===== src/rtl/fifo_sched_pkg.sv =====
// Shared types for the packet-FIFO write scheduler: FSM states, field widths, packet struct.
package fifo_sched_pkg;
  localparam int SRC_W  = 8;
  localparam int DST_W  = 8;
  localparam int DATA_W = 32;

  typedef enum logic [0:0] {
    ST_INIT = 1'b0,
    ST_RUN  = 1'b1
  } state_e;

  typedef struct packed {
    logic [SRC_W-1:0]  src;
    logic [DST_W-1:0]  dst;
    logic [DATA_W-1:0] data;
  } pkt_t;
endpackage


===== src/rtl/fifo_wr_sched_rr_arb.sv =====
// Combinational round-robin picker: first set request at or after ptr_i, wrapping modulo NREQ.
module rr_arb #(
  parameter int NREQ = 4,
  parameter int PW   = $clog2(NREQ)
) (
  input  logic [NREQ-1:0] req_i,
  input  logic [PW-1:0]   ptr_i,
  output logic [NREQ-1:0] gnt_o,
  output logic [PW-1:0]   idx_o
);
  logic          found;
  int            j;
  logic [PW-1:0] jp;

  always_comb begin
    gnt_o = '0;
    idx_o = '0;
    found = 1'b0;
    j     = 0;
    jp    = '0;
    for (int k = 0; k < NREQ; k++) begin
      j = int'(ptr_i) + k;
      if (j >= NREQ) j = j - NREQ;
      jp = PW'(j);
      if (!found && req_i[jp]) begin
        found     = 1'b1;
        gnt_o[jp] = 1'b1;
        idx_o     = jp;
      end
    end
  end
endmodule


===== src/rtl/fifo_wr_sched.sv =====
// Round-robin write scheduler for the packet FIFO with credit-based occupancy tracking
// and a post-reset FIFO reset sequence; one registered write per accept.
module fifo_wr_sched
  import fifo_sched_pkg::*;
#(
  parameter int NREQ       = 4,
  parameter int DEPTH      = 16,
  parameter int RST_CYCLES = 4
) (
  input  logic                       clk,
  input  logic                       rstn,
  input  logic                       en,
  input  logic [NREQ-1:0]            req_valid,
  input  logic [NREQ*SRC_W-1:0]      req_src,
  input  logic [NREQ*DST_W-1:0]      req_dst,
  input  logic [NREQ*DATA_W-1:0]     req_data,
  output logic [NREQ-1:0]            req_ready,
  output logic                       fifo_rstp,
  output logic                       fifo_writep,
  output logic [SRC_W-1:0]           fifo_src_in,
  output logic [DST_W-1:0]           fifo_dst_in,
  output logic [DATA_W-1:0]          fifo_data_in,
  input  logic                       fifo_readp,
  input  logic                       fifo_emptyp,
  output logic [$clog2(DEPTH+1)-1:0] occupancy,
  output logic                       ready_run
);
  localparam int PW = $clog2(NREQ);
  localparam int OW = $clog2(DEPTH + 1);
  localparam int CW = (RST_CYCLES > 1) ? $clog2(RST_CYCLES) : 1;

  state_e          state_q, state_d;
  logic [CW-1:0]   cnt_q, cnt_d;
  logic [PW-1:0]   ptr_q, ptr_d, win_idx;
  logic [NREQ-1:0] win_gnt;
  logic [OW-1:0]   occ_q, occ_d;
  logic            wr_q;
  pkt_t            pkt_q, pkt_d;
  logic            grant, rd;

  rr_arb #(.NREQ(NREQ), .PW(PW)) u_arb (
    .req_i (req_valid),
    .ptr_i (ptr_q),
    .gnt_o (win_gnt),
    .idx_o (win_idx)
  );

  // Credit check uses the registered count only, so a same-cycle read cannot unblock a grant.
  assign grant     = (state_q == ST_RUN) && en && (|req_valid) && (occ_q < OW'(DEPTH));
  assign rd        = fifo_readp && !fifo_emptyp;
  assign req_ready = grant ? win_gnt : '0;

  always_comb begin
    state_d = state_q;
    cnt_d   = cnt_q;
    if (state_q == ST_INIT) begin
      if (cnt_q == CW'(RST_CYCLES - 1)) state_d = ST_RUN;
      else                              cnt_d   = cnt_q + 1'b1;
    end

    ptr_d = ptr_q;
    pkt_d = pkt_q;
    if (grant) begin
      ptr_d      = (win_idx == PW'(NREQ - 1)) ? '0 : win_idx + 1'b1;
      pkt_d.src  = req_src [int'(win_idx)*SRC_W  +: SRC_W];
      pkt_d.dst  = req_dst [int'(win_idx)*DST_W  +: DST_W];
      pkt_d.data = req_data[int'(win_idx)*DATA_W +: DATA_W];
    end

    occ_d = occ_q;
    if (grant && !rd)      occ_d = occ_q + 1'b1;
    else if (!grant && rd) occ_d = occ_q - 1'b1;
  end

  always_ff @(posedge clk or negedge rstn) begin
    if (!rstn) begin
      state_q <= ST_INIT;
      cnt_q   <= '0;
      ptr_q   <= '0;
      occ_q   <= '0;
      wr_q    <= 1'b0;
      pkt_q   <= '0;
    end else begin
      state_q <= state_d;
      cnt_q   <= cnt_d;
      ptr_q   <= ptr_d;
      occ_q   <= occ_d;
      wr_q    <= grant;
      pkt_q   <= pkt_d;
    end
  end

  assign fifo_rstp    = (state_q == ST_INIT);
  assign ready_run    = (state_q == ST_RUN);
  assign fifo_writep  = wr_q;
  assign fifo_src_in  = pkt_q.src;
  assign fifo_dst_in  = pkt_q.dst;
  assign fifo_data_in = pkt_q.data;
  assign occupancy    = occ_q;
endmodule

===== config.mk =====
export PLATFORM = asap7
export DESIGN_NAME = fifo_wr_sched
export DESIGN_NICKNAME = d
export VERILOG_FILES = /design/src/rtl/fifo_sched_pkg.sv /design/src/rtl/fifo_wr_sched_rr_arb.sv /design/src/rtl/fifo_wr_sched.sv
export SDC_FILE = /design/constraint.sdc
export NUM_CORES = 1
export LEC_CHECK = 0
export ABC_AREA = 1
export ABC_CLOCK_PERIOD_IN_PS = 585
export BUFFER_PORTS_ARGS = -buffer_cell BUFx4_ASAP7_75t_R
export CAP_MARGIN = 20
export CORE_UTILIZATION = 47
export CORNER = WC
export CTS_CLUSTER_DIAMETER = 5
export DETAILED_ROUTE_END_ITERATION = 7
export PLACE_DENSITY = 0.8
export SETUP_SLACK_MARGIN = 2.0
export SYNTH_ARGS = -nofsm -noshare
export SYNTH_HDL_FRONTEND = slang
export SYNTH_SLANG_ARGS = --single-unit

===== constraint.sdc =====
# times in ps, capacitances in fF
create_clock -name clk -period 585 [get_ports clk]
set_clock_uncertainty 10 [all_clocks]
set_input_delay 29.25 -clock clk [delete_from_list [all_inputs] [get_ports clk]]
set_output_delay 29.25 -clock clk [all_outputs]
set_load 5 [all_outputs]

==> impl_metrics.ini, run 1 <==
[status]
status = complete, but fails checks
violations = setup timing

[global_routing]
use_m4 = 0.03180
grt_pass1_vias = 8484
grt_pass1_wl_um = 4208
grt_max_degree = 68
grt_usage = 0.1328
m3_usage = 0.2853
grt-ovfl-total = 0
gr-usage-m2 = 0.2803
grt.busiest_layer = M3

[layout]
syn2layout_area_growth_pct = 60.78
layout_common_cells = 267 x BUFx4, 233 x BUFx2, 149 x AOI21x1
utilization = 0.7753
final_common_cell = BUFx4
nFillCells = 865
diodes = 0
drive_above_1_share = 0.5027
fin_cells = 1375
final_nets = 1473

[clock_tree]
cts.sinks = 59
cts_buffer_depth = 2
insertion_delay_ps = 90
cts_root_buf = BUFx4
cts_buffers = 9
clkTransAtPathRegs_ps = 31
h-tree-depth = 3
cts_tree = built

[placed_design]
gp_congestion = 0.5780
placed_cells = 1123
io_buffers = 260
hpwl_um = 1869
place_ws_ps = -18.18

[die]
io_pins = 261
initial_utilization = 0.4822
die_w_um = 15.78
die_h_um = 15.78
row_count = 50
dieArea_um2 = 249.1
core-area_um2 = 185.2

[pwr]
swShare = 0.5182
power_frac_comb = 0.820
power_frac_seq = 0.126
peakVddDrop_mv = 5.620
p_int_w = 0.0007335
switchingPower_w = 0.0007908
power.density_mw_per_mm2 = 10630
clkPwrFrac = 0.053
leakage_nw = 1590
power_w = 0.001526

[critical_path]
crit_family = buffers and inverters
crit_type = flop to primary output
crit_slowest_cell = DFFASRHQNx1
cp.arrival_ps = 584
cp.required_ps = 546
rrSetupSlack_ps = -28
path_cells = BUFx6f, XOR2x2, AND2x2, OAI21x1, BUFx2, OAI21x1, OAI21x1, BUFx6f, NOR2x2, AND2x4, BUFx6f
slowest_delay_ps = 108
cp.buffers_inverters = 4
worstPathMaxFanout = 6
startpoint_type = flop
end_kind = primary output

[logic_synthesis]
avgSynthCellArea_um2 = 0.1238
yosysSeqAreaShare = 0.2505
synth_fa_ha_area_frac = 0.003756
synth_top_area_share = 0.2505
synth_area_leaders = DFFASRHQNx1 25%, AOI21x1 19%, AOI211x1 9.4%
yosys.cell_types.count = 31
synth_compound_area_frac = 0.3846
async_flop_share = 1.000
synth_comb_area_leader = compound AO/OA/AOI/OAI gates
yosys.area_share.simple = 0.2363
netlist_instances = 721
ys.flop_type = DFFASRHQNx1
synth_warnings = 1
ys_ff_latch = 59
yosys.area_share.xor_xnor = 0.01078
synth_top_cell_by_area = DFFASRHQNx1
netlist_area_um2 = 89.29

[timing]
min_period_ps = 622.9
setup_ws_ps = -37.93
tns_ps = -896.5
finalSetupViolCount = 52
grt_setup_unrepaired = true
finalCritPeriodShare = 1.065
slew_viol_final = 0
fmax_mhz = 1605
slew_headroom = 0.2687
hold_violations = 0
tightestPinTransition_ps = 234.0

[worst_hold_path]
min_path_type = input port to flop

[drt]
vias = 8858
drtAntennaViolNets = 0
drt_iter0_drc = 130
wl_per_cell_um = 2.073
wirelength_um = 2850
viasPerCell = 6.442
firstDrtPassIters = 5
drc = 0

[run]
max-cap-violations = 0
stage by stage:
step	hold slack, ps	cell area (um^2)
6_report	2.845	143.6
5_1_grt	0.4283	143.6
4_1_cts	0.2867	140.1
3_5_place_dp	69.78	121.1
3_3_place_gp	69.03	121.1
2_1_floorplan	-8.998	92.31
cells by family (layout without fill, tap and decap cells):
kind of cell / after synthesis / after routing
compound gates: 271 / 271
simple gates: 198 / 198
buf+inv: 184 / 680
flops: 59 / 59
xor+xnor: 6 / 6
fa+ha+maj: 2 / 2
other cells: 1 / 59
state kept, by name (all words and copies together), names as in the netlist:
register and flops:
fifo_data_in 32, fifo_dst_in 8, fifo_src_in 8, occupancy 5
cnt_q 2, ptr_q 2, fifo_writep 1, ready_run 1
final timing paths:
| kind | startpoint | endpoint | cells after the start |
|---|---|---|---|
| worst max register to register | ptr_q[0] | fifo_data_in[1] | 14 |
| worst max-delay path | ptr_q[0] | req_ready[1] | 11 |
| worst min register to register | cnt_q[1] | cnt_q[1] | 2 |
| min in group asynchronous | rstn | fifo_dst_in[3] | 4 |
| max in group asynchronous | rstn | fifo_data_in[23] | 5 |
| worst min-delay path | req_data[58] | fifo_data_in[26] | 5 |
layout make-up:
class / instances / area [um^2] / share of cell area
Tap cell: 100 / 2.916 / 0.02031
Timing Repair Buffer: 540 / 50.71 / 0.3532
Sequential cell: 59 / 22.37 / 0.1558
Clock buffer: 15 / 1.925 / 0.01341
Inverter: 125 / 5.613 / 0.03910
Tie cell: 59 / 2.581 / 0.01798
Multi-Input combinational cell: 477 / 57.45 / 0.4002
power by group through the flow:
stage | combinational, W | clock, W | sequential, W
floorplan | 0.000884 | 0 | 0.000190
finish | 0.00125 | 0.0000812 | 0.000193
global placement | 0.00109 | 0 | 0.000194
detailed placement | 0.00110 | 0 | 0.000195
CTS | 0.00119 | 0.0000816 | 0.000193
global route | 0.00130 | 0.0000852 | 0.000196
routing by layer:
metal / vias to the layer above / wire length, um
M7: - / 0
M6: 0 / 0
M5: 0 / 182
M4: 180 / 317
M3: 670 / 1458
M2: 4611 / 891
M1: 3397 / -
worst reg2reg max path, delay by kind of cell (launching register included):
| family | cells | stage delay, ps |
|---|---|---|
| flops | 1 | 108 |
| compound gates | 5 | 123 |
| buf+inv | 5 | 197 |
| xor+xnor | 1 | 64 |
| simple gates | 3 | 80 |
timing repair:
action	CTS	global route
hold buffers	195	11
cloned	3	7
setup endpoints to repair	54	52
resized for setup	54	35
endpoints found under the hold margin	107	11
setup buffers	12	9
pin swaps	10	9
synthesized netlist by cell type, types with 2 or more instances:
| library cell | n |
|---|---|
| AND2x2 | 57 |
| AND3x1 | 2 |
| AO21x1 | 7 |
| AOI211x1 | 48 |
| AOI21x1 | 149 |
| BUFx2 | 46 |
| BUFx3 | 9 |
| BUFx6f | 2 |
| DFFASRHQNx1 | 59 |
| INVx1 | 124 |
| NAND2x1 | 18 |
| NAND3x1 | 49 |
| NOR2x1 | 68 |
| OA21x2 | 3 |
| OAI21x1 | 60 |
| XOR2x2 | 5 |
No activity file was read; power rests on OpenSTA's default activity.
==> inputs of run 2 (changes only) <==
--- a/config.mk
+++ b/config.mk
@@ -9,11 +9,13 @@
 export ABC_CLOCK_PERIOD_IN_PS = 585
 export BUFFER_PORTS_ARGS = -buffer_cell BUFx4_ASAP7_75t_R
 export CAP_MARGIN = 20
-export CORE_UTILIZATION = 47
+export CELL_PAD_IN_SITES_DETAIL_PLACEMENT = 1
+export CELL_PAD_IN_SITES_GLOBAL_PLACEMENT = 2
+export CORE_UTILIZATION = 28
 export CORNER = WC
 export CTS_CLUSTER_DIAMETER = 5
 export DETAILED_ROUTE_END_ITERATION = 7
-export PLACE_DENSITY = 0.8
+export PLACE_DENSITY_LB_ADDON = 0.1
 export SETUP_SLACK_MARGIN = 2.0
 export SYNTH_ARGS = -nofsm -noshare
 export SYNTH_HDL_FRONTEND = slang
==> run 2 against run 1 <==
The flow still finishes with violations (setup timing); power is 4.6% higher; utilization is 30 points lower; count of clock-buffer cells in the layout is 2 lower; non-clock buffer count is 30 higher; wire length is 14% higher; critical path depth stayed put; register-to-register slack better by 2 ps; setup slack better by 8.8 ps; first-iteration DRC count is 3.1% higher; final area is 2.8% higher; largest power group unchanged; highest routed layer is now M7.
==> impl_metrics.ini, run 2 (synthesized netlist as in run 1, its figures left out) <==
[status]
violations = setup timing
status = complete, but fails checks

[clock_tree]
insertion_delay_ps = 93
cts_tree = built
clkTransAtPathRegs_ps = 33
cts_buffers = 9
cts_root_buf = BUFx4
cts.sinks = 59
cts_buffer_depth = 2
h-tree-depth = 3

[drt]
drt_iter0_drc = 134
viasPerCell = 6.192
drtAntennaViolNets = 0
wl_per_cell_um = 2.263
vias = 8891
firstDrtPassIters = 3
drc = 0
wirelength_um = 3250

[layout]
diodes = 0
final_common_cell = BUFx4
final_nets = 1503
fin_area_um2 = 147.6
drive_above_1_share = 0.5123
fin_cells = 1436
largest_register_ff_count = 32
layout_common_cells = 265 x BUFx4, 255 x BUFx2, 149 x AOI21x1
syn2layout_area_growth_pct = 65.28

[die]
initial_utilization = 0.2855
io_pins = 261
core-area_um2 = 312.7
dieArea_um2 = 394.3
die_h_um = 19.86
row_count = 65
die_w_um = 19.86

[worst_hold_path]
hold_start = req_src[8]
hold_path_end = fifo_src_in[0]
min_path_type = input port to flop
hold-path-cell-count = 5

[pwr]
p_int_w = 0.0007802
switchingPower_w = 0.0008145
power_frac_seq = 0.120
peakVddDrop_mv = 4.449
swShare = 0.5102
leakage_nw = 1644
power_frac_comb = 0.829
power_w = 0.001596
power.density_mw_per_mm2 = 10820
clkPwrFrac = 0.051

[placed_design]
gp_congestion = 0.5409
io_buffers = 260
placed_area_um2 = 122.7
place_ws_ps = -17.91
hpwl_um = 2197
placed_cells = 1162

[timing]
slew_headroom = 0.3964
finalCritPeriodShare = 1.050
finalSetupViolCount = 52
hold_violations = 0
setup_ws_ps = -29.08
tightestPinTransition_ps = 193.2
grt_setup_unrepaired = true
slew_viol_final = 0
fmax_mhz = 1628
min_period_ps = 614.1

[global_routing]
grt_pass1_wl_um = 4899
grt_max_degree = 59
grt_usage = 0.1007
grt_pass1_vias = 9099
grt-ovfl-total = 0

[critical_path]
end_kind = primary output
startpoint_type = flop
rrSetupSlack_ps = -26
worstPathMaxFanout = 6
crit_type = flop to primary output
r2r_start = ptr_q[0]
r2r-end = fifo_dst_in[7]
worstRegToRegCells = 14
cp.arrival_ps = 575
cp.required_ps = 546

[run]
max-cap-violations = 0
==> run 2: cell types whose count changed in the layout (fill, tap and decap cells not counted), sizes merged <==
| cell | previous run | this run |
|---|---|---|
| INV | 125 | 128 |
| BUF | 555 | 583 |
==> run 2: critical path: stages (launching register included) <==
cell	delay, ps
DFFASRHQNx1	106
BUFx6f	42
XOR2x2	66
AND2x2	37
OAI21x1	22
BUFx3	36
OAI21x1	25
OAI21x1	26
BUFx3	36
NOR2x2	22
AND2x4	35
BUFx6f	27
==> run 2: what timing repair did <==
| item | in CTS | in global routing |
|---|---|---|
| gates cloned | 6 | 4 |
| endpoints found under the setup margin | 52 | 52 |
| setup buffers | 17 | 3 |
| endpoints found under the hold margin | 92 | 0 |
| hold buffers | 228 | 0 |
| pin swaps | 19 | 97 |
==> run 2: area by class of cell <==
| class | instances | area (um^2) |
|---|---|---|
| fill | 2254 | 165.2 |
| sequential | 59 | 22.37 |
| timing repair buffer | 570 | 54.02 |
| tie | 59 | 2.581 |
| inverter | 125 | 5.642 |
| clock inverter | 3 | 0.2187 |
| multi-input combinational | 477 | 57.31 |
| tap | 130 | 3.791 |
| clock buffer | 13 | 1.648 |
==> run 2: layer usage <==
layer	global-route usage	wire length [um]	vias up
M7	0.001587	6	-
M6	0	0	2
M5	0.03732	209	2
M4	0.02363	255	163
M3	0.2009	1529	472
M2	0.2282	1249	4793
M1	-	-	3459
==> run 2: metrics by stage <==
step	hold slack, ps	setup TNS, ps	utilization
floorplan	-8.998	-0.5351	-
global placement	69.30	-167.0	0.3924
detailed placement	67.97	-321.8	0.3924
CTS	0.1266	-1577	0.4643
global route	2.589	-2575	0.4719
finish	5.978	-1078	0.4719
==> run 2: power by group through the flow <==
stage                     clock network [W]  logic (W)  registers (W)
after floorplan                           0   0.000884       0.000190
after global placement                    0    0.00113       0.000194
after detailed placement                  0    0.00113       0.000195
after CTS                         0.0000840    0.00125       0.000192
after global routing              0.0000870    0.00139       0.000195
final                             0.0000817    0.00132       0.000192
==> run 2: worst max-delay path by stage <==
stage / from / endpoint / slack, ps / cells past startpoint
finish: ptr_q[0] / req_ready[1] / -29 / 11
global route: ptr_q[0] / req_ready[2] / -62 / 14
CTS: ptr_q[0] / req_ready[1] / -36 / 11
detailed placement: ptr_q[0] / fifo_data_in[18] / -18 / 12
global placement: ptr_q[0] / fifo_data_in[18] / -12 / 13
floorplan: ready_run / occupancy[3] / -0.5 / 12
==> inputs of run 3 (changes only) <==
--- a/config.mk
+++ b/config.mk
@@ -16,6 +16,7 @@
 export CTS_CLUSTER_DIAMETER = 5
 export DETAILED_ROUTE_END_ITERATION = 7
 export PLACE_DENSITY_LB_ADDON = 0.1
+export RECOVER_POWER = 25
 export SETUP_SLACK_MARGIN = 2.0
 export SYNTH_ARGS = -nofsm -noshare
 export SYNTH_HDL_FRONTEND = slang
==> run 3 against run 2 <==
The run ends with slew limit, setup timing unresolved; global-route usage is the same; setup slack stayed put; cell count stayed put; sequential power about the same; via count about the same; non-clock buffer count did not move; wire length unchanged; sequential cell count unchanged; critical path depth did not move; die area is the same; critical endpoint unchanged.
==> impl_metrics.ini, run 3 (synthesized netlist as in run 1, its figures left out) <==
[placed_design]
placed_area_um2 = 122.7
place_ws_ps = -17.91
gp_congestion = 0.5409
hpwl_um = 2197
io_buffers = 260

[critical_path]
r2r_start = ptr_q[0]
startpoint_type = flop
slowest_delay_ps = 106
cp-startpoint = ptr_q[0]
crit_type = flop to primary output
crit_top_cell = OAI21x1
worstPathMaxFanout = 6
path_cells = BUFx6f, XOR2x2, AND2x2, OAI21x1, BUFx3, OAI21x1, OAI21x1, BUFx3, NOR2x2, AND2x4, BUFx6f
end_kind = primary output
cp.arrival_ps = 575
crit_slowest_cell = DFFASRHQNx1
cp.required_ps = 546

[die]
initial_utilization = 0.2855
dieArea_um2 = 394.3
core-area_um2 = 312.7
row_count = 65
die_h_um = 19.86
die_w_um = 19.86
io_pins = 261

[drt]
firstDrtPassIters = 3
drc = 0
drtAntennaViolNets = 0
drt_iter0_drc = 134
wirelength_um = 3250
viasPerCell = 6.190
wl_per_cell_um = 2.263
vias = 8889

[clock_tree]
h-tree-depth = 3
cts_root_buf = BUFx4
insertion_delay_ps = 93
cts_tree = built
clkTransAtPathRegs_ps = 33
cts_buffers = 9
cts.sinks = 59
cts_buffer_depth = 2

[pwr]
leakage_nw = 1642
power_w = 0.001596
peakVddDrop_mv = 4.449
power.density_mw_per_mm2 = 10820

[timing]
min_period_ps = 614.1
finalSetupViolCount = 52
hold_ws_ps = 5.978
slew_viol_final = 45
hold_violations = 0
finalCritPeriodShare = 1.050
slew_headroom = -0.07058
tightestPinTransition_ps = 342.6
fmax_mhz = 1628
grt_setup_unrepaired = true
setup_ws_ps = -29.08
tns_ps = -1078

[status]
status = complete, but fails checks
violations = slew limit, setup timing

[global_routing]
grt_pass1_wl_um = 4899
grt_pass1_vias = 9099
grt_usage = 0.1007
grt-ovfl-total = 0
grt_max_degree = 59

[worst_hold_path]
min_path_type = input port to flop
hold_start = req_src[8]

[layout]
syn2layout_area_growth_pct = 65.17
layout_common_cells = 265 x BUFx4, 256 x BUFx2, 149 x AOI21x1
diodes = 0
final_nets = 1503
final_common_cell = BUFx4
drive_above_1_share = 0.5123
fin_area_um2 = 147.5
largest_register_ff_count = 32
nFillCells = 2253

[run]
max-cap-violations = 0
==> run 3: cell count changes in the layout (fill, tap and decap cells not counted) <==
cell / change
BUFx2: +1
BUFx8: -1
==> run 3: area by class of cell <==
type | count | area (um^2) | area share
Multi-Input combinational cell | 477 | 57.31 | 0.3886
Timing Repair Buffer | 570 | 53.92 | 0.3656
Sequential cell | 59 | 22.37 | 0.1517
Inverter | 125 | 5.642 | 0.03826
Tap cell | 130 | 3.791 | 0.02570
Tie cell | 59 | 2.581 | 0.01750
Clock buffer | 13 | 1.648 | 0.01117
Clock inverter | 3 | 0.2187 | 0.001483
==> run 3: stage by stage <==
stage / cells / util
final: 1436 / 0.4716
after global routing: 1436 / 0.4716
after CTS: 1429 / 0.4643
after detailed placement: 1162 / 0.3924
after global placement: 1162 / 0.3924
after floorplan: 779 / -
==> run 3: critical path, delay by kind of cell, from the launching register on <==
kind | cells | cell delay, ps
xor+xnor | 1 | 66
compound gates | 3 | 73
flops | 1 | 106
simple gates | 3 | 94
buf+inv | 4 | 141
==> run 3: per-layer routing <==
layer  up-vias  part of all wire  track usage  routed length, um
M1        3459                 -            -                  -
M2        4791              0.38       0.2282               1249
M3         472              0.47       0.2009               1529
M4         163             0.078      0.02363                255
M5           2             0.064      0.03732                209
M6           2                 0            0                  0
M7           -            0.0018     0.001587                  6
==> run 3: timing repair <==
| item | 4_1_cts | 5_1_grt |
|---|---|---|
| cloned | 6 | 4 |
| hold buffers | 228 | 0 |
| pin swaps | 19 | 97 |
| setup buffers | 17 | 3 |
| endpoints found under the hold margin | 92 | 0 |
| endpoints found under the setup margin | 52 | 52 |
==> run 3: where the power goes <==
part	switching (W)	internal [W]	total (W)
Clock	0.0000394	0.0000423	0.0000817
Sequential	0.0000260	0.000166	0.000192
Combinational	0.000749	0.000572	0.00132
Total	0.000815	0.000780	0.00160
==> run 3: path summary, 6_finish.rpt <==
kind | endpoint | slack [ps] | depth (start not counted)
setup / recovery | req_ready[1] | -29 | 11
hold / removal | fifo_src_in[0] | 6 | 5
setup reg to reg | fifo_dst_in[7] | -26 | 14
hold reg to reg | cnt_q[1] | 90 | 2
max in group asynchronous | occupancy[2] | 403 | 4
min in group asynchronous | ready_run | 21 | 4
